<file path="config.mk">
export PLATFORM = ihp-sg13g2
export DESIGN_NAME = axi_rd_cmd_arb
export DESIGN_NICKNAME = d
export VERILOG_FILES = /design/src/rtl/axi_rd_cmd_arb.sv
export SDC_FILE = /design/constraint.sdc
export NUM_CORES = 1
export LEC_CHECK = 0
export ABC_AREA = 1
export BUFFER_PORTS_ARGS = -buffer_cell sg13g2_buf_2
export CAP_MARGIN = 20
export CORE_ASPECT_RATIO = 0.6
export CORE_MARGIN = 22
export CORE_UTILIZATION = 50
export CTS_CLUSTER_SIZE = 6
export DETAILED_ROUTE_END_ITERATION = 7
export GPL_TIMING_DRIVEN = 1
export PLACE_DENSITY = 0.87
export SYNTH_ARGS = -nofsm -noshare
export SYNTH_HDL_FRONTEND = slang
export SYNTH_SLANG_ARGS = --single-unit
export TNS_END_PERCENT = 30
</file>
<file path="constraint.sdc">
create_clock -name clk -period 1.94 [get_ports clk]
set_input_delay 0.097 -clock clk [delete_from_list [all_inputs] [get_ports clk]]
set_output_delay 0.097 -clock clk [all_outputs]
set_load 0.02 [all_outputs]
</file>
<file path="src/rtl/axi_rd_cmd_arb.sv">
// Two-requester arbiter for the DRAM read-command port, plus an in-order owner FIFO
// that steers returning read data. Optional starvation guard: define ARB_STARVE_GUARD_EN.
module axi_rd_cmd_arb #(
  parameter int OUTSTANDING  = 4,
  parameter int STARVE_LIMIT = 4
) (
  input  logic        clk,
  input  logic        rst_n,
  input  logic        req0_kick,
  input  logic [31:0] req0_addr,
  input  logic [31:0] req0_num,
  output logic        req0_busy,
  input  logic        req1_kick,
  input  logic [31:0] req1_addr,
  input  logic [31:0] req1_num,
  output logic        req1_busy,
  output logic        m_kick,
  output logic [31:0] m_addr,
  output logic [31:0] m_num,
  input  logic        m_busy,
  input  logic        rd_last,
  output logic        rd_owner,
  output logic        rd_owner_valid,
  output logic        err_underflow
);

  localparam int PTR_W = (OUTSTANDING > 1) ? $clog2(OUTSTANDING) : 1;
  localparam int CNT_W = PTR_W + 1;

  typedef enum logic [1:0] {S_IDLE, S_ISSUE, S_WAIT_DONE} state_e;

  state_e             state_q, state_d;
  logic               grant_q, grant_d;
  logic [31:0]        m_addr_q, m_addr_d;
  logic [31:0]        m_num_q, m_num_d;
  logic [PTR_W-1:0]   wr_ptr_q, wr_ptr_d;
  logic [PTR_W-1:0]   rd_ptr_q, rd_ptr_d;
  logic [CNT_W-1:0]   count_q, count_d;
  logic               rd_owner_q, rd_owner_d;
  logic               rd_owner_valid_q, rd_owner_valid_d;
  logic               err_underflow_q, err_underflow_d;
  logic               fifo_mem [OUTSTANDING];

  logic push, pop, can_grant, win, starve_hit;

  assign can_grant = (state_q == S_IDLE) && (req0_kick || req1_kick) &&
                     (count_q < CNT_W'(OUTSTANDING));
  // Requester 1 wins when it is the only one asking or when the guard forces it.
  assign win = req0_kick ? starve_hit : 1'b1;

`ifdef ARB_STARVE_GUARD_EN
  localparam int SC_W = $clog2(STARVE_LIMIT + 1);
  logic [SC_W-1:0] starve_cnt_q, starve_cnt_d;

  assign starve_hit = req1_kick && (starve_cnt_q == SC_W'(STARVE_LIMIT));

  always_comb begin
    starve_cnt_d = starve_cnt_q;
    if (state_q == S_IDLE) begin
      if (!req1_kick)  starve_cnt_d = '0;
      else if (can_grant) starve_cnt_d = win ? '0 : starve_cnt_q + 1'b1;
    end
  end

  always_ff @(posedge clk or negedge rst_n) begin
    if (!rst_n) starve_cnt_q <= '0;
    else        starve_cnt_q <= starve_cnt_d;
  end
`else
  // Strict priority: the limit is only meaningful with the guard built in.
  assign starve_hit = (STARVE_LIMIT < 0);
`endif

  // NOTE: every variable gets its hold value first so no path through the case infers a latch.
  always_comb begin
    state_d  = state_q;
    grant_d  = grant_q;
    m_addr_d = m_addr_q;
    m_num_d  = m_num_q;
    push     = 1'b0;
    case (state_q)
      S_IDLE: begin
        if (can_grant) begin
          grant_d  = win;
          m_addr_d = win ? req1_addr : req0_addr;
          m_num_d  = win ? req1_num  : req0_num;
          state_d  = S_ISSUE;
        end
      end
      S_ISSUE: begin
        if (m_busy) begin
          push    = 1'b1;
          state_d = S_WAIT_DONE;
        end
      end
      S_WAIT_DONE: if (!m_busy) state_d = S_IDLE;
      default:     state_d = S_IDLE;
    endcase
  end

  always_comb begin
    pop             = rd_last && (count_q != '0);
    wr_ptr_d        = wr_ptr_q + PTR_W'(push);
    rd_ptr_d        = rd_ptr_q + PTR_W'(pop);
    count_d         = count_q + CNT_W'(push) - CNT_W'(pop);
    err_underflow_d = err_underflow_q || (rd_last && (count_q == '0));
    rd_owner_valid_d = (count_d != '0);
    // The new head may be the entry being written this very cycle.
    if (count_d == '0)                        rd_owner_d = 1'b0;
    else if (push && (rd_ptr_d == wr_ptr_q))  rd_owner_d = grant_q;
    else                                      rd_owner_d = fifo_mem[rd_ptr_d];
  end

  // NOTE: sequential state uses non-blocking assignments so all flops update together.
  always_ff @(posedge clk or negedge rst_n) begin
    if (!rst_n) begin
      state_q          <= S_IDLE;
      grant_q          <= 1'b0;
      m_addr_q         <= '0;
      m_num_q          <= '0;
      wr_ptr_q         <= '0;
      rd_ptr_q         <= '0;
      count_q          <= '0;
      rd_owner_q       <= 1'b0;
      rd_owner_valid_q <= 1'b0;
      err_underflow_q  <= 1'b0;
    end else begin
      state_q          <= state_d;
      grant_q          <= grant_d;
      m_addr_q         <= m_addr_d;
      m_num_q          <= m_num_d;
      wr_ptr_q         <= wr_ptr_d;
      rd_ptr_q         <= rd_ptr_d;
      count_q          <= count_d;
      rd_owner_q       <= rd_owner_d;
      rd_owner_valid_q <= rd_owner_valid_d;
      err_underflow_q  <= err_underflow_d;
    end
  end

  // NOTE: FIFO storage is not reset; emptiness is defined by the pointers and count alone.
  always_ff @(posedge clk) begin
    if (push) fifo_mem[wr_ptr_q] <= grant_q;
  end

  assign m_kick         = (state_q == S_ISSUE);
  assign m_addr         = m_addr_q;
  assign m_num          = m_num_q;
  assign req0_busy      = m_busy && !grant_q && (state_q != S_IDLE);
  assign req1_busy      = m_busy &&  grant_q && (state_q != S_IDLE);
  assign rd_owner       = rd_owner_q;
  assign rd_owner_valid = rd_owner_valid_q;
  assign err_underflow  = err_underflow_q;

endmodule
</file>
== Word-level counts from Yosys, hierarchy flattened ==
Memories as Yosys holds them, arrays and structs flattened.
Index checks and enable logic that the tools add are counted.
W data, S select, Z words.

* Memory bits (writable): 4
* Word-level logic and storage cells: 55
* Output and inout port bits: 70
* Memories kept: 1
* Register bits: 77

{| class="wikitable"
|+ Memory list
! memory !! words !! bits a word !! rd ports !! clocked after memory_dff !! wr ports !! line !! source
|-
| fifo_mem || 4 || 1 || 1 || 0 || 1 || 42 || <nowiki>logic fifo_mem [OUTSTANDING];</nowiki>
|}

* Add/subtract/negate cells: 4
* Muxes and demuxes: 13
* Eq/ne operators: 6
* Order comparisons: 1
* Reduce and logical (&&, ||, !) cells: 20

{| class="wikitable"
|+ Operators by type and width
! operator !! number
|-
| $mux W32 || 2
|-
| $logic_and A1 B1 Y1 || 9
|-
| $mux W1 || 7
|-
| $logic_not A3 Y1 || 2
|-
| $mux W2 || 3
|-
| $pmux W2 S3 || 1
|-
| $reduce_bool A3 Y1 || 2
|-
| $add A2 B1 Y2 || 2
|-
| $ne A2 B2 Y1 const B || 2
|-
| $add A3 B1 Y3 || 1
|-
| $lt A3 B3 Y1 const B || 1
|-
| $reduce_and A3 Y1 || 1
|-
| $sub A3 B1 Y3 || 1
|-
| $eq A2 B1 Y1 const B || 1
|-
| $eq A2 B2 Y1 || 1
|-
| $eq A2 B2 Y1 const B || 1
|-
| $logic_not A2 Y1 || 1
|-
| $logic_or A1 B1 Y1 || 2
|-
| $ne A2 B1 Y1 const B || 1
|-
| $reduce_and A2 Y1 || 1
|-
| $reduce_bool A2 Y1 || 1
|-
| $logic_not A1 Y1 || 1
|}

== Depth between registers and ports, before layout ==
Gate-level depths: netlist (run 1).

* Depth in word-level cells: 7
* Gate-level depth with buffers: 12
* Gate-level depth less buffers: 12

== Worst setup path before layout (run 1) ==
OpenSTA, ideal clock, no wires.

* Path type: reg2reg
* From: register state_q[0]
* To: register rd_owner_q (netlist: rd_owner)
* Stages on the path, launching flop included: 11
* Setup slack: 0.872 ns
* Clock period less this slack: 1.068 ns
* Buffers on the path: 0
* Arrival: 0.950 ns
* Data required time: 1.822 ns
* Path through: dfrbpq_1 -> inv_4 -> nor2_2 -> nand2_2 -> nor2b_1 -> nor2b_2 -> nor2_2 -> xnor2_1 -> nor2_1 -> nor2b_2 -> nor2_1

* Cells in the longest elaborated chain, start to end: 6
* Elaborated cells between the ends (all ways): 8
* Those cells by class: add/sub (2); eq/ne (1); mux (3); reduce/logical (2)

{| class="wikitable"
|+ Ends and longest elaborated chain
! what !! line !! source
|-
| start: declaration || 32 || <nowiki>state_e state_q, state_d;</nowiki>
|-
| start signal: assignment || 128 || <nowiki>state_q <= state_d;</nowiki>
|-
| $eq A2 B1 Y1 || - ||
|-
| via m_kick || 17 || <nowiki>output logic m_kick,</nowiki>
|-
| $mux W1 || 81 || <nowiki>case (state_q)</nowiki>
|-
| $add A3 B1 Y3 || 105 || <nowiki>count_d = count_q + CNT_W'(push) - CNT_W'(pop);</nowiki>
|-
| $sub A3 B1 Y3 || 105 ||
|-
| via count_d[1] || 38 || <nowiki>logic [CNT_W-1:0] count_q, count_d;</nowiki>
|-
| $logic_not A3 Y1 || 109 || <nowiki>if (count_d == '0) rd_owner_d = 1'b0;</nowiki>
|-
| $mux W1 || 109 ||
|-
| via rd_owner_d || 39 || <nowiki>logic rd_owner_q, rd_owner_d;</nowiki>
|-
| end signal: assignment || 135 || <nowiki>rd_owner_q <= rd_owner_d;</nowiki>
|-
| end: declaration || 39 ||
|}

The timed path passes the listed nets, and every way through them passes these cells.
A chain may end at the register's enable or synchronous reset.

== Worst setup path after layout (run 1) ==
* From: register state_q[0]
* To: register m_num_q[25] (netlist: m_num[25])

* Cells in the longest elaborated chain, start to end: 4

{| class="wikitable"
|+ Ends and longest elaborated chain
! what !! line !! source
|-
| $logic_not A2 Y1 * || 46, 81 ||
|-
| $logic_and A1 B1 Y1 (2 in a row) || 46 || <nowiki>assign can_grant = (state_q == S_IDLE) && (req0_kick || req1_kick) &&</nowiki>
|-
| $reduce_and A2 Y1 (no source line) * || - ||
|-
| end signal: assignment || 131 || <nowiki>m_num_q <= m_num_d;</nowiki>
|-
| end: declaration || 35 || <nowiki>logic [31:0] m_num_q, m_num_d;</nowiki>
|}

Mark *: on every way between the ends. The rest lies on a longest branch, timed or not.

==> results of run 1 <==
[registers in the layout (all words and copies together) (netlist names)]
name and count:
rd_owner_valid 1, grant_q 1, state_q 2, m_addr 32, fifo_mem 4, count_q 3, m_num 32, rd_owner 1
wr_ptr_q 2, rd_ptr_q 2, err_underflow 1
[cells in the final DEF, fill, tap and decap left out, drive strengths merged]
| master | instances |
|---|---|
| buf | 283 |
| a22oi | 1 |
| a21oi | 68 |
| nand2b | 67 |
| tiehi | 4 |
| dlygate4sd3 | 1 |
| nand3b | 1 |
| xor2 | 1 |
| dfrbpq | 81 |
| nor2b | 3 |
| nor2 | 80 |
| nand3 | 9 |
| o21ai | 70 |
| nor3 | 4 |
| nand2 | 25 |
| inv | 34 |
| xnor2 | 5 |
[worst max-delay path: cells and delay by family (launching register included)]
family | cells | cell delay [ps]
AOI/OAI and AO/OA | 2 | 300
buffers and inverters | 5 | 620
DFF | 1 | 200
and+or+nand+nor | 2 | 230
[worst max path at each step]
| stage | depth (start not counted) | slack (ps) | end | startpoint |
|---|---|---|---|---|
| 2_1_floorplan | 10 | 870 | rd_owner | state_q[0] |
| 3_3_place_gp | 8 | 690 | m_addr[20] | state_q[0] |
| 3_5_place_dp | 9 | 460 | m_num[25] | state_q[0] |
| 4_1_cts | 9 | 450 | m_num[25] | state_q[0] |
| 5_1_grt | 9 | 320 | m_num[25] | state_q[0] |
| 6_report | 9 | 450 | m_num[25] | state_q[0] |
[what timing repair did]
action | 4_1_cts | 5_1_grt
resized for setup | 0 | 0
hold buffers | 1 | 0
endpoints found under the hold margin | 1 | 0
[stage by stage]
step	instance area (µm²)	util
floorplan	7270	-
global placement	9370	0.666
detailed placement	9390	0.667
CTS	10200	0.728
global route	10200	0.728
finish	10200	0.728
[logic make-up (layout without fill, tap and decap cells)]
group	after synthesis	count (layout)	synth area share
AOI/OAI and AO/OA	139	139	0.174
and+or+nand+nor	189	189	0.217
other	1	4	0.00100
DFF	81	81	0.547
buffers and inverters	47	318	0.0480
xor gates and xnor gates	6	6	0.0120
[cells in the mapped netlist]
library cell,instances,area (µm²)
nand2_2,7,76.2
nor2_1,77,559
nand2b_1,66,599
dfrbpq_1,81,3970
nand3_1,9,81.6
tiehi,1,7.26
xor2_1,1,14.5
inv_1,15,81.6
inv_2,1,7.26
nor3_1,4,36.3
nand2_1,18,131
buf_2,13,118
xnor2_1,5,72.6
buf_1,15,109
nand3b_1,1,12.7
a22oi_1,1,10.8
nand2b_2,1,14.5
nor2b_2,2,25.4
o21ai_1,70,635
a21oi_1,68,617
nor2b_1,1,9.07
nor2_2,3,32.7
inv_4,3,32.7
[power groups by stage]
stage	Combinational (µW)	Clock, µW	Sequential [µW]
after global placement	2250	0	3570
final	2400	1810	3580
after floorplan	1020	0	3870
after CTS	2390	1830	3580
after detailed placement	2380	0	3590
after global routing	2610	1890	3630
[layer usage]
layer | track usage | part of all wire | vias up
Metal4 | 0.00240 | 0.018 | 0
Metal3 | 0.162 | 0.48 | 66
Metal2 | 0.217 | 0.50 | 1870
Metal1 | - | - | 2125
Metal5 | 0 | 0 | -
[area by class of cell]
class	count	share of cell area
tie cells	4	0.00284
clock buffers	17	0.0732
multi-input cells	334	0.286
clock inverters	15	0.00798
flip-flops and latches	81	0.388
inverters	19	0.0119
repair buffers	267	0.230
==> impl_metrics.toml, run 1 <==
[power_and_ir_drop]
fin_total_pwr_uw = 7780
p_clk_frac = 0.232
p_sw_frac = 0.295
switchingPower_uw = 2290
seq_power_share = 0.460
ir_drop_mv = 18.7
cellPowerDensity_nw_per_um2 = 760
leakage_uw = 0.325
intPower_uw = 5490
power_frac_comb = 0.308

[cells_and_area]
nFillCells = 634
fin_cells = 737
layout.nets = 858
drive_gt1_frac = 0.328
area_delta_synth_final_pct = 41.2
multi_input_area_um2 = 2930
diodes = 0
regArea_um2 = 3970

[drt]
first_pass_iters = 4
wl_metal2_mm = 9.97
routed_wirelength_mm = 20.0
drt_iter0_markers = 179
dr_wl_metal3_mm = 9.64
ant_nets = 0
via_per_inst = 5.51
wl_per_cell_um = 27.1
drcViolationCount = 0
num_vias = 4061
wl_metal4_um = 366

[logic_synthesis]
synth-seq-cells = 81
synth_cells = 463
yosys_warnings = 1
ys_seq_area_frac = 0.547
ys_types = 23
netlist_area_um2 = 7250
syn_avg_cell_area_um2 = 15.7

[setup_path]
critPathKind = "reg2reg"
cp-start-kind = "flop"
worstPathRequired_ps = 2100
cpPeakStageDelay_ps = 240
reg2regPathDepth = 9
path_cells = "nor2_1, nand2b_1, a21oi_1, buf_4, buf_8, buf_8, buf_1, buf_1, a21oi_1"
slowest_stage = "a21oi_1"
end_kind = "flop"
rr_startpoint = "state_q[0]"
path_max_fanout = 8
r2r_slack_ps = 450
crit_arrival_ps = 1650
r2r-end = "m_num[25]"

[global_routing]
grt.total_usage = 0.0940
grt-ovfl-total = 0
grt_pass1_vias = 4247
antenna_found_initial = 0
grt_pass1_wl_mm = 29.1
grt_max_degree = 17

[sta]
setup_violations = 0
slew_headroom = 0.889
tightest_slew_ps = 277
rsz0062_at_grt = "false"
slew_violations = 0
hold_viol = 0
hold_slack_ps = 20.0
finalCriticalPeriod_ps = 1490
drv_fanout = 1
tns_ps = 0
worst_slack_ps = 452
fmax_mhz = 672
fin_crit_sh = 0.767
finClkSkew_ps = 6.26

[cts]
numCtsBuffers = 17
clockBufferDepth = 2
cts-root-buf = "buf_8"
clock_latency_ps = 290
cts_tree = "built"
clkSlewWorstSetupHoldPaths_ps = 30
cts_setup_buffers = 0
cts_max_level = 4
numClockSinks = 81

[placed_design]
hpwl_mm = 16.7
placedCellCount = 704
dp_slack_ps = 459
place_congestion = 0.632
numPortBuffers = 203

[die]
initial_utilization = 0.515
die_w_um = 199
rows = 24
nWellTaps = 0
core_region_area_um2 = 14100
die_h_um = 137
io_pins = 204
dieArea_um2 = 27400

[run_status]
violations = "fanout limit"
outcome = "finished, violations left"

[worst_hold_path]
holdPathStages = 3
hold_path_class = "in2reg"
hold_start = "rd_last"
min_to = "err_underflow"

[run]
drv_cap = 0
Power figures use the tool's default switching activity.
==> run 2: changes to the inputs <==
--- a/config.mk
+++ b/config.mk
@@ -10,11 +10,11 @@
 export CAP_MARGIN = 20
 export CORE_ASPECT_RATIO = 0.6
 export CORE_MARGIN = 22
-export CORE_UTILIZATION = 50
+export CORE_UTILIZATION = 48
 export CTS_CLUSTER_SIZE = 6
 export DETAILED_ROUTE_END_ITERATION = 7
 export GPL_TIMING_DRIVEN = 1
-export PLACE_DENSITY = 0.87
+export PLACE_DENSITY = 0.84
 export SYNTH_ARGS = -nofsm -noshare
 export SYNTH_HDL_FRONTEND = slang
 export SYNTH_SLANG_ARGS = --single-unit
==> constraint.sdc (replaced) <==
create_clock -name clk -period 1.44 [get_ports clk]
set_input_delay 0.072 -clock clk [delete_from_list [all_inputs] [get_ports clk]]
set_output_delay 0.072 -clock clk [all_outputs]
set_load 0.02 [all_outputs]
==> run 2 against run 1 <==
Against the previous run: the flow still finishes with violations (fanout limit); core utilization is 3.3 points lower; first-iteration DRC count is 15% lower; via count is 2.8% lower; clock power is 34% higher; cell area is 1.6% higher; power is 34% higher; maximum frequency is 16% higher; register-to-register slack worse by 290 ps; clock skew is 2.9 ps lower; critical path depth is 1 lower; die area is 3.0% higher; count of clock-buffer cells in the layout stayed put; largest power group unchanged.
==> impl_metrics.toml, run 2 (synthesis gave the netlist of run 1 again) <==
[drt]
drt_iter0_markers = 152
wl_per_cell_um = 25.8
num_vias = 3948
ant_nets = 0
via_per_inst = 5.31
drcViolationCount = 0
routed_wirelength_mm = 19.2
first_pass_iters = 4

[cells_and_area]
nFillCells = 720
diodes = 0
area_delta_synth_final_pct = 43.4
drive_gt1_frac = 0.329
final_area_um2 = 10400
regArea_um2 = 3970
fin_util = 0.695
final_cell_mix = "208 x buf_2, 81 x dfrbpq_1, 77 x nor2_1, 70 x o21ai_1, 68 x a21oi_1"
multi_input_area_um2 = 2930
final_common_cell = "buf_2"
layout.nets = 865

[power_and_ir_drop]
leakage_uw = 0.368
p_sw_frac = 0.290
ir_drop_mv = 10.5
intPower_uw = 7400
cellPowerDensity_nw_per_um2 = 1000
p_clk_frac = 0.233
power_frac_comb = 0.306
seq_power_share = 0.461
switchingPower_uw = 3020

[die]
die_h_um = 139
rows = 25
io_pins = 204
nWellTaps = 0
die_w_um = 203
dieArea_um2 = 28200
core_region_area_um2 = 15000
initial_utilization = 0.484

[sta]
tns_ps = 0
tightest_slew_ps = 271
drv_fanout = 1
hold_slack_ps = 9.56
slew_violations = 0
fmax_mhz = 780
finClkSkew_ps = 3.33
finalCriticalPeriod_ps = 1280
slew_headroom = 0.892
worst_slack_ps = 157
hold_viol = 0
setup_violations = 0
rsz0062_at_grt = "false"
fin_crit_sh = 0.891

[placed_design]
place_area_um2 = 9370
dp_slack_ps = 180
numPortBuffers = 203
hpwl_mm = 16.0
place_congestion = 0.627

[cts]
cts-root-buf = "buf_8"
cts_setup_buffers = 0
cts_repair_resize_count = 0
clock_latency_ps = 290
numClockSinks = 81
clockBufferDepth = 2
clkSlewWorstSetupHoldPaths_ps = 30
ctsHoldBuffers = 12
numCtsBuffers = 17
cts_max_level = 4
cts_tree = "built"

[setup_path]
worstPathRequired_ps = 1600
cpPeakStageDelay_ps = 200
slowest_stage = "dfrbpq_1"
end_kind = "flop"
cp-start-kind = "flop"
critPathKind = "reg2reg"
r2r_slack_ps = 160
crit_arrival_ps = 1450
path_max_fanout = 8
path_cells = "nor2_1, nand2b_1, a21oi_1, buf_2, buf_1, buf_1, nor2_1, a21oi_1"

[global_routing]
antenna_found_initial = 0
grt.total_usage = 0.0905
busiest_layer = "Metal2"
grt_max_degree = 17
grt-ovfl-total = 0
grt_pass1_vias = 4207
grt_pass1_wl_mm = 28.8
use_metal4 = 0
grt_util_metal3 = 0.160
metal2_usage = 0.207

[run_status]
outcome = "finished, violations left"
violations = "fanout limit"

[run]
drv_cap = 0

[worst_hold_path]
hold_path_class = "in2reg"
run 2: worst paths after layout:
path,start,endpoint,cells after the start
setup reg to reg,state_q[0],m_addr[5],8
hold / removal,req0_addr[3],m_addr[3],3
setup / recovery,state_q[0],m_addr[5],8
min in group asynchronous,rst_n,m_num[28],2
max in group asynchronous,rst_n,m_addr[2],3
hold reg to reg,err_underflow,err_underflow,2
run 2: final cells by class:
cell class	instances	share of cell area
sequential	81	0.382
multi-input combinational	334	0.281
timing repair buffer	274	0.243
clock buffer	17	0.0721
inverter	19	0.0117
clock inverter	15	0.00785
tie	4	0.00279
run 2: routing by layer:
| layer | up-vias | routed length (µm) | share of wire |
|---|---|---|---|
| Metal1 | 2136 | - | - |
| Metal2 | 1765 | 9520 | 0.50 |
| Metal3 | 47 | 9430 | 0.49 |
| Metal4 | 0 | 252 | 0.013 |
| Metal5 | - | 0 | 0 |
run 2: through the flow:
stage                     power (µW)  cells
after floorplan                 6590    466
after global placement          7850    700
after detailed placement        8000    700
after CTS                      10500    744
after global routing           10900    744
final                          10400    744
run 2: power groups by stage:
stage / clock [µW] / combinational (µW) / sequential, µW
after floorplan: 0 / 1370 / 5220
after global placement: 0 / 3060 / 4790
after detailed placement: 0 / 3190 / 4810
after CTS: 2470 / 3210 / 4810
after global routing: 2550 / 3510 / 4880
final: 2430 / 3180 / 4810
run 2: worst max-delay path, delay by kind of cell (launching register included):
| kind | cells | cell delay (ps) |
|---|---|---|
| buffers and inverters | 3 | 460 |
| AND/OR/NAND/NOR | 3 | 300 |
| AO/OA/AOI/OAI | 2 | 190 |
| flip-flops | 1 | 200 |
==> run 3: changes to the inputs <==
--- a/config.mk
+++ b/config.mk
@@ -15,6 +15,7 @@
 export DETAILED_ROUTE_END_ITERATION = 7
 export GPL_TIMING_DRIVEN = 1
 export PLACE_DENSITY = 0.84
+export SETUP_SLACK_MARGIN = 0.3
 export SYNTH_ARGS = -nofsm -noshare
 export SYNTH_HDL_FRONTEND = slang
 export SYNTH_SLANG_ARGS = --single-unit
==> run 3 against run 2 <==
Against the previous run: setup slack better by 130 ps; via count increased by 2.3%; core utilization is 1.6 points higher; non-clock buffer count is 19 higher; register-to-register slack better by 130 ps; worst hold slack is essentially flat; maximum frequency up 11%; critical path type unchanged; count of clock-buffer cells in the layout did not move; routed wire length up 2.6%; the run still ends with fanout limit unresolved; sequential power hardly changed.
==> impl_metrics.toml, run 3 (synthesis gave the netlist of run 1 again) <==
[run_status]
outcome = "finished, violations left"
violations = "fanout limit"

[worst_hold_path]
hold_start = "req0_addr[3]"
hold_path_class = "in2reg"
holdPathStages = 3
min_to = "m_addr[3]"

[cts]
clock_latency_ps = 290
cts-root-buf = "buf_8"
clkSlewWorstSetupHoldPaths_ps = 30
clockBufferDepth = 2
cts_max_level = 4
numClockSinks = 81
cts_tree = "built"
numCtsBuffers = 17

[die]
dieArea_um2 = 28200
rows = 25
die_w_um = 203
nWellTaps = 0
die_h_um = 139
io_pins = 204
initial_utilization = 0.484
core_region_area_um2 = 15000

[sta]
slew_headroom = 0.905
fmax_mhz = 869
fin_crit_sh = 0.799
hold_viol = 0
tightest_slew_ps = 238
worst_slack_ps = 289
tns_ps = 0
rsz0062_at_grt = "true"
setup_violations = 0
finalCriticalPeriod_ps = 1150
finClkSkew_ps = 3.89
slew_violations = 0
drv_fanout = 1

[drt]
drt_iter0_markers = 180
num_vias = 4039
ant_nets = 0
routed_wirelength_mm = 19.7
first_pass_iters = 5
drcViolationCount = 0
via_per_inst = 5.29
wl_per_cell_um = 25.8

[placed_design]
dp_slack_ps = 180
numPortBuffers = 203
place_congestion = 0.627
hpwl_mm = 16.0

[cells_and_area]
final_common_cell = "buf_2"
final_cell_mix = "215 x buf_2, 77 x dfrbpq_1, 74 x nor2_1, 70 x o21ai_1, 66 x a21oi_1"
layout.nets = 884
drive_gt1_frac = 0.354
nFillCells = 699
area_delta_synth_final_pct = 46.7
diodes = 0

[global_routing]
grt_max_degree = 17
grt_pass1_wl_mm = 28.9
grt-ovfl-total = 0
grt.total_usage = 0.0908
grt_pass1_vias = 4215
antenna_found_initial = 0

[setup_path]
path_max_fanout = 5
r2r-end = "rd_owner"
reg2regPathDepth = 12
worstPathRequired_ps = 1610
r2r_slack_ps = 290
cp-start-kind = "flop"
crit_arrival_ps = 1320
end_kind = "flop"
rr_startpoint = "state_q[0]"
critPathKind = "reg2reg"

[run]
drv_cap = 0

[power_and_ir_drop]
ir_drop_mv = 10.8
leakage_uw = 0.359
cellPowerDensity_nw_per_um2 = 1000
fin_total_pwr_uw = 10700
==> run 3: changes by cell type in the layout (fill, tap and decap cells not counted), moves of 4 or more <==
cell | before | now
dfrbpq_1 | 81 | 77
buf_1 | 51 | 60
dfrbpq_2 | 0 | 4
buf_2 | 208 | 215
==> run 3: cell type report <==
| class | instances | area (µm²) | area share |
|---|---|---|---|
| Sequential cell | 81 | 3980 | 0.374 |
| Multi-Input combinational cell | 334 | 2980 | 0.280 |
| Timing Repair Buffer | 293 | 2710 | 0.254 |
| Clock buffer | 17 | 749 | 0.0704 |
| Inverter | 19 | 122 | 0.0114 |
| Clock inverter | 15 | 81.6 | 0.00768 |
| Tie cell | 4 | 29.0 | 0.00273 |
==> run 3: how the worst max path moves through the flow <==
stage               cells past startpoint       start        end  slack [ps]
finish                                 12  state_q[0]   rd_owner         290
detailed placement                      8  state_q[0]  m_addr[5]         180
floorplan                              10  state_q[0]   rd_owner         370
global route                           12  state_q[0]   rd_owner         210
CTS                                    10  state_q[0]   rd_owner         290
global placement                       11  count_q[2]   rd_owner         270
==> run 3: routing by layer <==
layer | share of wire | vias to the layer above | track usage | routed length [µm]
Metal1 | - | 2174 | - | -
Metal2 | 0.50 | 1810 | 0.209 | 9950
Metal5 | 0 | - | 0 | 0
Metal4 | 0.013 | 0 | 0 | 258
Metal3 | 0.48 | 55 | 0.160 | 9500
==> run 3: critical path, stage by stage (launching register included) <==
cell	delay [ps]
dfrbpq_2	200
inv_4	30
nor2_2	90
nand2_2	120
nor2b_2	120
nor2b_2	60
buf_1	90
inv_1	50
nand2_1	40
nand2_1	70
nand2_2	60
nor2b_2	40
nor2_2	60
==> run 3: timing repair <==
item / in CTS / in global routing
endpoints found under the setup margin: 47 / 52
endpoints found under the hold margin: 12 / 0
hold buffers: 12 / 0
setup buffers: 2 / 17
pin swaps: 1 / 10
gates resized for setup: 10 / 14
==> run 3: where the power goes <==
group	internal (µW)	switching (µW)
combinational	1430	2010
sequential	4440	372
clock	1690	733
==> run 3: through the flow <==
step | hold WS [ps] | std cells | cell area (µm²) | utilization
final | 9.97 | 763 | 10600 | 0.711
after global placement | 254 | 700 | 9370 | 0.626
after CTS | 1.00 | 746 | 10400 | 0.698
after floorplan | 153 | 466 | 7270 | -
after global routing | 0.628 | 763 | 10600 | 0.711
after detailed placement | 254 | 700 | 9370 | 0.626
